[config.mk]
export PLATFORM = ihp-sg13g2
export DESIGN_NAME = multi_strobe_converter
export DESIGN_NICKNAME = d
export VERILOG_FILES = /design/src/rtl/multi_strobe_pkg.sv /design/src/rtl/strobe_channel.sv /design/src/rtl/multi_strobe_converter.sv
export SDC_FILE = /design/constraint.sdc
export NUM_CORES = 1
export LEC_CHECK = 0
export BUFFER_PORTS_ARGS = -buffer_cell sg13g2_buf_4
export CELL_PAD_IN_SITES_DETAIL_PLACEMENT = 1
export CELL_PAD_IN_SITES_GLOBAL_PLACEMENT = 1
export CORE_MARGIN = 20
export CORE_UTILIZATION = 43
export CTS_BUF_LIST = sg13g2_buf_8
export DETAILED_ROUTE_END_ITERATION = 10
export PLACE_DENSITY = 0.89
export SLEW_MARGIN = 20
export SYNTH_ARGS = -nofsm -noshare
export SYNTH_HDL_FRONTEND = slang
export SYNTH_HIERARCHICAL = 1
export SYNTH_SLANG_ARGS = --single-unit
[constraint.sdc]
create_clock -name clk -period 0.8 [get_ports clk]
set_input_delay 0.08 -clock clk [delete_from_list [all_inputs] [get_ports clk]]
set_output_delay 0.08 -clock clk [all_outputs]
set_load 0.005 [all_outputs]
[src/rtl/multi_strobe_pkg.sv]
// Shared types and helpers for the multi-channel strobe converter.
// Optional feature macro used by the converter: MULTI_STROBE_COUNT_EN.
package multi_strobe_pkg;

  typedef enum logic [1:0] {
    ST_IDLE    = 2'd0,
    ST_PULSE   = 2'd1,
    ST_HOLDOFF = 2'd2
  } state_t;

  localparam logic [1:0] MODE_OFF  = 2'b00;
  localparam logic [1:0] MODE_RISE = 2'b01;
  localparam logic [1:0] MODE_FALL = 2'b10;
  localparam logic [1:0] MODE_BOTH = 2'b11;

  // Counter width able to hold the larger of the pulse and hold-off reload values
  function automatic int unsigned cnt_width(input int unsigned pulse_len,
                                            input int unsigned holdoff_len);
    int unsigned m;
    m = (pulse_len > holdoff_len) ? pulse_len : holdoff_len;
    return (m < 1) ? 1 : $clog2(m + 1);
  endfunction

endpackage

[src/rtl/strobe_channel.sv]
// One strobe channel: input synchroniser, edge detector and pulse/hold-off FSM.
// With MULTI_STROBE_COUNT_EN defined, a load strobe is exported for event counting.
module strobe_channel
  import multi_strobe_pkg::*;
#(
  parameter int unsigned SYNC_STAGES = 2,
  parameter int unsigned PULSE_LEN   = 1,
  parameter int unsigned HOLDOFF_LEN = 0,
  parameter bit          RETRIGGER   = 1'b0
) (
  input  logic       clk,
  input  logic       rst,
  input  logic       in,
  input  logic [1:0] mode,
  input  logic       clr_overrun,
  output logic       out,
  output logic       busy,
  output logic       overrun
`ifdef MULTI_STROBE_COUNT_EN
  ,
  output logic       load_evt
`endif
);

  localparam int unsigned CW         = cnt_width(PULSE_LEN, HOLDOFF_LEN);
  localparam int unsigned HOLD_INIT  = (HOLDOFF_LEN > 0) ? HOLDOFF_LEN - 1 : 0;
  localparam logic [CW-1:0] PULSE_LOAD = CW'(PULSE_LEN - 1);
  localparam logic [CW-1:0] HOLD_LOAD  = CW'(HOLD_INIT);

  logic [SYNC_STAGES-1:0] sync;
  logic                   prev;
  logic                   sync_last;
  logic                   rise;
  logic                   fall;
  logic                   hit;
  state_t                 state;
  state_t                 state_next;
  logic [CW-1:0]          cnt;
  logic [CW-1:0]          cnt_next;
  logic                   ovr_set;
  logic                   load;

  assign sync_last = sync[SYNC_STAGES-1];
  assign rise      = sync_last & ~prev;
  assign fall      = ~sync_last & prev;

  // Synchroniser chain and previous-sample register
  always_ff @(posedge clk) begin
    if (rst) begin
      sync <= '0;
      prev <= 1'b0;
    end else begin
      sync[0] <= in;
      for (int unsigned i = 1; i < SYNC_STAGES; i++) sync[i] <= sync[i-1];
      prev <= sync_last;
    end
  end

  // Qualify the detected edge against the channel's mode
  always_comb begin
    hit = 1'b0;
    case (mode)
      MODE_RISE: hit = rise;
      MODE_FALL: hit = fall;
      MODE_BOTH: hit = rise | fall;
      default:   hit = 1'b0;
    endcase
  end

  // State register, counter and sticky overrun (a set beats a same-cycle clear)
  always_ff @(posedge clk) begin
    if (rst) begin
      state   <= ST_IDLE;
      cnt     <= '0;
      overrun <= 1'b0;
    end else begin
      state <= state_next;
      cnt   <= cnt_next;
      if (ovr_set) overrun <= 1'b1;
      else if (clr_overrun) overrun <= 1'b0;
    end
  end

  // Next-state logic; counter saturates at zero, load forces a pulse reload
  always_comb begin
    state_next = state;
    cnt_next   = (cnt != '0) ? cnt - 1'b1 : '0;
    ovr_set    = 1'b0;
    load       = 1'b0;
    unique case (state)
      ST_IDLE: begin
        if (hit) begin
          state_next = ST_PULSE;
          load       = 1'b1;
        end
      end
      ST_PULSE: begin
        if (hit && RETRIGGER) begin
          load = 1'b1;
        end else begin
          ovr_set = hit;
          if (cnt == '0) begin
            if (HOLDOFF_LEN > 0) begin
              state_next = ST_HOLDOFF;
              cnt_next   = HOLD_LOAD;
            end else begin
              state_next = ST_IDLE;
            end
          end
        end
      end
      ST_HOLDOFF: begin
        ovr_set = hit;
        if (cnt == '0) state_next = ST_IDLE;
      end
      default: state_next = ST_IDLE;
    endcase
    if (load) cnt_next = PULSE_LOAD;
  end

  // Outputs decode straight from the state register
  always_comb begin
    out  = (state == ST_PULSE);
    busy = (state != ST_IDLE);
  end

`ifdef MULTI_STROBE_COUNT_EN
  assign load_evt = load;
`endif

endmodule

[src/rtl/multi_strobe_converter.sv]
// N-channel edge-to-strobe converter: independent per-channel strobe_channel
// instances. Defining MULTI_STROBE_COUNT_EN adds per-channel event counters.
module multi_strobe_converter
  import multi_strobe_pkg::*;
#(
  parameter int unsigned N           = 4,
  parameter int unsigned SYNC_STAGES = 2,
  parameter int unsigned PULSE_LEN   = 1,
  parameter int unsigned HOLDOFF_LEN = 0,
  parameter bit          RETRIGGER   = 1'b0,
  parameter int unsigned CNT_W       = 16
) (
  input  logic             clk,
  input  logic             rst,
  input  logic [N-1:0]     in,
  input  logic [2*N-1:0]   mode,
  input  logic             clr_overrun,
  output logic [N-1:0]     out,
  output logic [N-1:0]     busy,
  output logic [N-1:0]     overrun
`ifdef MULTI_STROBE_COUNT_EN
  ,
  output logic [N*CNT_W-1:0] evt_count
`endif
);

  for (genvar i = 0; i < N; i++) begin : g_ch
`ifdef MULTI_STROBE_COUNT_EN
    logic             load;
    logic [CNT_W-1:0] count;
`endif

    strobe_channel #(
      .SYNC_STAGES (SYNC_STAGES),
      .PULSE_LEN   (PULSE_LEN),
      .HOLDOFF_LEN (HOLDOFF_LEN),
      .RETRIGGER   (RETRIGGER)
    ) u_ch (
      .clk         (clk),
      .rst         (rst),
      .in          (in[i]),
      .mode        (mode[2*i +: 2]),
      .clr_overrun (clr_overrun),
      .out         (out[i]),
      .busy        (busy[i]),
      .overrun     (overrun[i])
`ifdef MULTI_STROBE_COUNT_EN
      ,
      .load_evt    (load)
`endif
    );

`ifdef MULTI_STROBE_COUNT_EN
    // Count accepted edges and retrigger reloads; wraps naturally
    always_ff @(posedge clk) begin
      if (rst) count <= '0;
      else if (load) count <= count + 1'b1;
    end

    assign evt_count[i*CNT_W +: CNT_W] = count;
`endif
  end

endmodule
==> metrics.md, run 1 <==
| Metric | Value |
|---|---|
| DIE HEIGHT | ~100 um |
| IO Pins | 27 |
| Reg2reg start | g_ch[3].u_ch/sync[1] |
| GPL Wtd Cong | approximately 0.48 |
| Clock share of power | 0.287 |
| Worst skew pair latency | between 100 and 150 ps |
| Power density cells | 1050 mW/mm^2 |
| Crit path time final | about 670 ps |
| Reg-to-reg endpoint | g_ch[3].u_ch/overrun |
| Critical path fanouts, max | 3 |
| Xor-xnor portion of the synthesized cell area | 0 |
| Most common cell in the netlist | dfrbpq_1 |
| WL final | 2.77 mm |
| Final worst-path cycle share | 0.840 |
| Compound-Gate Fraction of Synth Area | 0.122 |
| Setup Viol. Count Final | 0 |
| Final ANT Viol Nets | 0 |
| Diodes inserted | 0 |
| Global Route Usage Sum | 0.0375 |
| Simple-Gate Fraction of Synth Area | 0.155 |
| # resized after CTS | 0 |
| CP Capture Type | flip-flop |
| Largest net degree at the start of global routing | 9 |
| Min-Delay Path Depth | 2 |
| DRC | 0 |
| Worst Path Required | 820 ps |
| Grt ovf | 0 |
| Fin nets | 150 |
| Crit Path Category | reg2reg |
| # rows | 16 |
| Sequential power share | 0.666 |
| DR WL Metal3 | 943 um |
| DP Wirelength | 2.20 mm |
| Synth Instances | 84 |
| WHS Endpoint | g_ch[3].u_ch/sync[0] |
| Worst-Margin Slew | 108 ps |
| Starting Density | 0.461 |
| Share of cells above drive strength 1 | 0.308 |
| Setup_tns | 0 ps |
| Flip-flop and latch count after synthesis | 24 |
| Port bufs | 26 |
| Pins Over Slew Limit | 0 |
| Max Cap Violations | 0 |
| R2r setup slk | ~130 ps |
| Tap Cells | 0 |
| Htree depth | 2 |
| Worst setup SP type | flip-flop |
| Wire per inst | between 20 and 25 um |
| LEAKAGE | 0.0933 uW |
| Top post-synthesis cells by count | 24 x dfrbpq_1, 12 x nor2b_1, 8 x a21o_1, 8 x a21oi_2, 8 x nand3b_1 |
| Total die area | around 0.011 mm^2 |
| DR WL Metal4 | around 7 um |
| Clk buf depth | 2 |
| Vias in the first global route | ~640 |
| Worst hold path class | in2reg |
| Top_reg_cell synth | dfrbpq_1 |
| Clock sink total | 24 |
| Synth Cell Area | roughly 0.0018 mm^2 |
| Seq/Total Area, Yosys | 0.661 |
| Clk_skew | 1.99 ps |
| Metal2 WL | approximately 1.8 mm |
| Ranking of synthesized cells by area | dfrbpq_1 66%, a21oi_2 6.5%, nor2b_1 6.1%, a21o_1 5.7%, nand3b_1 5.7% |
| Hold buffer count at cts | 0 |
| Vias | 605 |
| Distinct cells, synth | 11 |
| Fin area | roughly 0.0024 mm^2 |
| Core Area | between 0.003 and 0.004 mm^2 |
| CTS tree | built |
| Routed vias/inst | approximately 4.5 |
| Placed instance area | about 0.0023 mm^2 |
| Max-fanout violation count | 0 |
| Post-CTS setup buffers | 0 |
| Reg clk slew, reported paths | approximately 30 ps |
| Initial DRC count | 18 |
| Int Power | around 2200 uW |
| Mux cell area share after synthesis | 0 |
| Root Buffer | buf_8 |
| Yosys top cell area share | 0.661 |
| Synth-to-layout area growth | 35.4% |
| First-pass GRT wire length | 4.29 mm |
| Combinational fraction of design power | 0.047 |
| Largest family of logic cells by synthesized area | simple AND/OR/NAND/NOR gates |
| Chip Width | ~100 um |
| Slew margin rel. | 0.957 |
| Highest ir drop seen on vdd | 8820 uV |
| Hold path startpoint | rst |
| Max Clk Rate | roughly 1500 MHz |
| WP data arrival | just under 700 ps |
| Syn. warnings | 7 |
| Initial antenna violation count | 0 |
| Setup crit start | g_ch[3].u_ch/sync[1] |
| DR pass1 iterations | 4 |
| Switching share of power | 0.128 |
| Mean Syn Cell Area | 21.2 um^2 |
| Unrepaired setup endpoints after global routing | false |
| Final hold violation count | 0 |
| CTS Buf Count | 5 |
| R2R depth | 3 |
| Cell taking the most area after synthesis | dfrbpq_1 |
| Sw Pwr | approximately 320 uW |
| Status | completed |
through the flow:
| stage | setup slack [ps] | power [uW] | hold WS [ps] | cells | utilization |
|---|---|---|---|---|---|
| 2_1_floorplan | 214 | 1730 | 130 | 104 | - |
| 3_3_place_gp | 177 | 1800 | 230 | 128 | 0.593 |
| 3_5_place_dp | 159 | 1810 | 231 | 128 | 0.593 |
| 4_1_cts | 127 | 2540 | 83.5 | 133 | 0.624 |
| 5_1_grt | 88.1 | 2590 | 82.8 | 133 | 0.624 |
| 6_report | 128 | 2520 | 86.0 | 133 | 0.624 |
power by group through the flow:
stage / clock, uW / combinational [uW] / sequential, uW
floorplan: 0 / 48.0 / 1680
global route: 781 / 130 / 1680
CTS: 748 / 118 / 1680
finish: 723 / 118 / 1680
detailed placement: 0 / 117 / 1690
global placement: 0 / 115 / 1690
worst max-delay path, stage by stage, from the launching register on:
cell	delay [ps]
dfrbpq_1	190
nand3b_1	140
a21o_1	160
a21oi_2	60
sequential cells by signal, summed over array words and instances, names as in the netlist:
register and flops:
g_ch.u_ch/sync 8, g_ch.u_ch/cnt 4, g_ch.u_ch/overrun 4, g_ch.u_ch/prev 4, g_ch.u_ch/state 4
cell usage in the layout, fill, tap and decap left out, drive strengths merged:
cell | Yosys | final
nor2b | 12 | 12
dfrbpq | 24 | 24
nand2 | 4 | 4
nand3b | 8 | 8
nand2b | 4 | 4
tielo | 4 | 4
a21oi | 8 | 8
a21o | 8 | 8
tiehi | 4 | 24
inv | 4 | 4
buf | 4 | 33
per-layer routing:
layer | GRT usage | part of all wire | vias to the layer above
Metal1 | - | - | 357
Metal2 | 0.115 | 0.66 | 244
Metal3 | 0.0445 | 0.34 | 4
Metal4 | 0 | 0.0025 | 0
Metal5 | 0 | 0 | -
worst max path at each step:
stage / slack (ps) / endpoint
after floorplan: 210 / g_ch[0].u_ch/state[0]
after global placement: 180 / g_ch[2].u_ch/overrun
after detailed placement: 160 / g_ch[3].u_ch/overrun
after CTS: 130 / g_ch[3].u_ch/overrun
after global routing: 90 / g_ch[3].u_ch/overrun
final: 130 / g_ch[3].u_ch/overrun
cell type report:
cell class | instances | area [um^2]
Inverter | 4 | 21.8
Sequential cell | 24 | 1180
Multi-Input combinational cell | 44 | 494
Clock buffer | 5 | 118
Tie cell | 28 | 203
Timing Repair Buffer | 28 | 396
Fill cell | 239 | 1450
cell families after synthesis:
kind of cell,count (synthesis)
flip-flops,24
AND/OR/NAND/NOR,28
other,8
buffers and inverters,8
AO/OA/AOI/OAI,16
Note: power is estimated with default switching activity, not from simulation.
==> run 2: changes to the inputs <==
--- a/config.mk
+++ b/config.mk
@@ -5,6 +5,7 @@
 export SDC_FILE = /design/constraint.sdc
 export NUM_CORES = 1
 export LEC_CHECK = 0
+export ABC_AREA = 1
 export BUFFER_PORTS_ARGS = -buffer_cell sg13g2_buf_4
 export CELL_PAD_IN_SITES_DETAIL_PLACEMENT = 1
 export CELL_PAD_IN_SITES_GLOBAL_PLACEMENT = 1
@@ -12,7 +13,7 @@
 export CORE_UTILIZATION = 43
 export CTS_BUF_LIST = sg13g2_buf_8
 export DETAILED_ROUTE_END_ITERATION = 10
-export PLACE_DENSITY = 0.89
+export PLACE_DENSITY = 0.9
 export SLEW_MARGIN = 20
 export SYNTH_ARGS = -nofsm -noshare
 export SYNTH_HDL_FRONTEND = slang
==> run 2 against run 1 <==
  * Clock-buffer cell count stayed put
  * Cell count is 6.0% higher
  * Sequential power hardly changed
  * Routed wire length is 11% higher
  * First-iteration DRC count is 17% lower
  * Global-route usage is 0.48 points higher
  * Largest power group unchanged
==> metrics.md, run 2 <==
| Metric | Value |
|---|---|
| Status | completed (unchanged) |
| WL final | 3.07 mm (was 2.77 mm) |
| Top_reg_cell synth | dfrbpq_1 (unchanged) |
| Htree depth | 2 (unchanged) |
| Fill cells | 245 (was 239) |
| Diodes inserted | 0 (unchanged) |
| Routed vias/inst | 4.43 (was 4.55) |
| Clk buf depth | 2 (unchanged) |
| Flip-flop and latch count after synthesis | 24 (unchanged) |
| Hold path startpoint | in[1] (was rst) |
| Final hold violation count | 0 (unchanged) |
| Cell taking the most area after synthesis | dfrbpq_1 (unchanged) |
| Crit path cell chain | inv_2, nand3_1, nand2_2, nor2_1, nor3_2 (was nand3b_1, a21o_1, a21oi_2) |
| Top reg by flops | g_ch.u_ch/sync (unchanged) |
| Placed cells | 136 (was 128) |
| Clock sink total | 24 (unchanged) |
| WHS Endpoint | g_ch[1].u_ch/sync[0] (was g_ch[3].u_ch/sync[0]) |
| Initial antenna violation count | 0 (unchanged) |
| Core Area | 0.00389 mm^2 (was 0.00386 mm^2) |
| Initial DRC count | 15 (was 18) |
| Setup crit start | g_ch[1].u_ch/sync[1] (was g_ch[3].u_ch/sync[1]) |
| Worst Path Required | 810 ps (was 820 ps) |
| Ranking of synthesized cells by area | dfrbpq_1 65%, nor2b_1 6.0%, nand2_2 4.8%, nand3_1 4.0%, nor3_2 3.6% (was dfrbpq_1 66%, a21oi_2 6.5%, nor2b_1 6.1%, a21o_1 5.7%, nand3b_1 5.7%) |
| Grt ovf | 0 (unchanged) |
| Final hold slack | 88.5 ps (was 86.0 ps) |
| Vias | 625 (was 605) |
| Clk_skew | 0.423 ps (was 1.99 ps) |
| Buf/Inv on CP | 1 (was 0) |
| Synth Cell Area | 0.00181 mm^2 (was 0.00178 mm^2) |
| GPL Wtd Cong | 0.484 (was 0.480) |
| Worst skew pair latency | 140 ps (about the same) |
| Synth-to-layout area growth | 34.7% (was 35.4%) |
| DIE HEIGHT | 105 um (was 104 um) |
| R2r setup slk | 170 ps (was 130 ps) |
| Commonest non-fill, non-tap cells in the layout | 26 x buf_4, 24 x dfrbpq_1, 24 x tiehi (unchanged) |
| Pins Over Slew Limit | 0 (unchanged) |
| # resized after CTS | 0 (unchanged) |
| Min-Delay Path Depth | 2 (unchanged) |
| Total die area | 0.0110 mm^2 (was 0.0109 mm^2) |
| Max Clk Rate | 1600 MHz (was 1490 MHz) |
| Reg-to-reg endpoint | g_ch[1].u_ch/state[0] (was g_ch[3].u_ch/overrun) |
| Worst-Margin Slew | 172 ps (was 108 ps) |
| DR pass1 iterations | 4 (unchanged) |
| Power density cells | 1050 mW/mm^2 (about the same) |
| Reg clk slew, reported paths | 30 ps (about the same) |
| Share of cells above drive strength 1 | 0.397 (was 0.308) |
| Max Cap Violations | 0 (unchanged) |
| Highest ir drop seen on vdd | 11300 uV (was 8820 uV) |
| CTS tree | built (unchanged) |
| R2R depth | 5 (was 3) |
| Switching share of power | 0.137 (was 0.128) |
| DP Wirelength | 2.53 mm (was 2.20 mm) |
| Clock share of power | 0.288 (was 0.287) |
| Setup_tns | 0 ps (unchanged) |
| Slowest-stage cell, CP | dfrbpq_1 (unchanged) |
| # rows | 16 (unchanged) |
| Dpl ws | 179 ps (was 159 ps) |
| Chip Width | 105 um (was 104 um) |
| IO Pins | 27 (unchanged) |
| Synth Instances | 92 (was 84) |
| Int Power | 2200 uW (about the same) |
| Tap Cells | 0 (unchanged) |
| Distinct cells, synth | 12 (was 11) |
| Root Buffer | buf_8 (unchanged) |
| Seq/Total Area, Yosys | 0.651 (was 0.661) |
| Slack of the critical path | 174 ps (was 128 ps) |
| Port bufs | 26 (unchanged) |
| CTS Buf Count | 5 (unchanged) |
| First-pass GRT wire length | 4.72 mm (was 4.29 mm) |
| Wire per inst | 21.8 um (was 20.8 um) |
| Final worst-path cycle share | 0.782 (was 0.840) |
| Post-CTS setup buffers | 0 (unchanged) |
| LEAKAGE | 0.0934 uW (was 0.0933 uW) |
| Largest net degree at the start of global routing | 9 (unchanged) |
| Worst hold path class | in2reg (unchanged) |
| Max-fanout violation count | 0 (unchanged) |
| Syn. warnings | 7 (unchanged) |
| Sequential power share | 0.659 (was 0.666) |
| Most common cell in the netlist | dfrbpq_1 (unchanged) |
| Non-filler cells, final | 141 (was 133) |
| Slew margin rel. | 0.931 (was 0.957) |
| CP Capture Type | flip-flop (unchanged) |
| Yosys top cell area share | 0.651 (was 0.661) |
| Reg2reg start | g_ch[1].u_ch/sync[1] (was g_ch[3].u_ch/sync[1]) |
| Global Route Usage Sum | 0.0423 (was 0.0375) |
| Commonest non-fill, non-tap cell in the layout | buf_4 (unchanged) |
| Combinational fraction of design power | 0.052 (was 0.047) |
| Vias in the first global route | 705 (was 636) |
| DRC | 0 (unchanged) |
| Largest delay share family, worst path | simple AND/OR/NAND/NOR gates (was compound AO/OA/AOI/OAI gates) |
| Fin nets | 158 (was 150) |
| Crit Path Category | reg2reg (unchanged) |
| Max FFs per register | 8 (unchanged) |
| Critical path fanouts, max | 2 (was 3) |
| Worst setup SP type | flip-flop (unchanged) |
| Hold buffer count at cts | 0 (unchanged) |
| Top post-synthesis cells by count | 24 x dfrbpq_1, 12 x nor2b_1 (was 24 x dfrbpq_1, 12 x nor2b_1, 8 x a21o_1, 8 x a21oi_2, 8 x nand3b_1) |
| WP data arrival | 640 ps (was 690 ps) |
| Final ANT Viol Nets | 0 (unchanged) |
| CP max stage delay | 190 ps (about the same) |
| Setup Viol. Count Final | 0 (unchanged) |
| Mean Syn Cell Area | 19.6 um^2 (was 21.2 um^2) |
| Sw Pwr | 349 uW (was 321 uW) |
| Crit path time final | 626 ps (was 672 ps) |
| Unrepaired setup endpoints after global routing | false (unchanged) |
| Starting Density | 0.465 (was 0.461) |
-- run 2: cell count changes in the layout (fill, tap and decap cells not counted), sizes merged --
cell and change:
nor2 +8, nand3b -8, inv +4, nor3 +4, nand3 +8, a21o -8, a21oi -4, nand2 +4
-- run 2: metal layers --
layer | share of wire | track usage | wire length (um) | vias up
Metal1 | - | - | - | 368
Metal2 | 0.64 | 0.127 | 1960 | 253
Metal4 | 0.0072 | 0 | 22 | 0
Metal3 | 0.36 | 0.0530 | 1090 | 4
Metal5 | 0 | 0 | 0 | -
-- run 2: cell type report --
type / instances / area, um^2 / share of cell area
sequential: 24 / 1180 / 0.483
multi-input combinational: 48 / 486 / 0.200
timing repair buffer: 28 / 394 / 0.162
tie: 28 / 203 / 0.0835
clock buffer: 5 / 118 / 0.0484
inverter: 8 / 58.1 / 0.0238
-- run 2: logic make-up after synthesis --
| group | synth area share |
|---|---|
| AOI/OAI and AO/OA | 0.0321 |
| DFF | 0.651 |
| buffers and inverters | 0.0482 |
| other | 0.0321 |
| and+or+nand+nor | 0.237 |
-- run 2: worst max-delay path by stage --
stage | to | cells after the start | slack, ps
after floorplan | g_ch[0].u_ch/state[0] | 4 | 260
after global placement | g_ch[0].u_ch/state[0] | 4 | 230
after detailed placement | g_ch[0].u_ch/overrun | 4 | 180
after CTS | g_ch[0].u_ch/overrun | 4 | 170
after global routing | g_ch[1].u_ch/state[0] | 5 | 110
final | g_ch[1].u_ch/state[0] | 5 | 170
-- run 2: power groups by stage --
stage / Sequential [uW] / Clock, uW / Combinational, uW
global placement: 1690 / 0 / 127
detailed placement: 1700 / 0 / 132
CTS: 1680 / 759 / 133
floorplan: 1690 / 0 / 54.8
finish: 1680 / 736 / 134
global route: 1690 / 794 / 148
-- run 2: per-stage QoR --
| step | utilization | cell area [um^2] | total power [uW] |
|---|---|---|---|
| after CTS | 0.626 | 2430 | 2580 |
| final | 0.626 | 2430 | 2550 |
| after global placement | 0.596 | 2320 | 1820 |
| after detailed placement | 0.596 | 2320 | 1830 |
| after floorplan | - | 1950 | 1750 |
| after global routing | 0.626 | 2430 | 2630 |
-- run 2: worst reg2reg max path: stages (launching register included) --
cell and delay (ps):
dfrbpq_1 190, inv_2 40, nand3_1 90, nand2_2 60, nor2_1 50, nor3_2 80
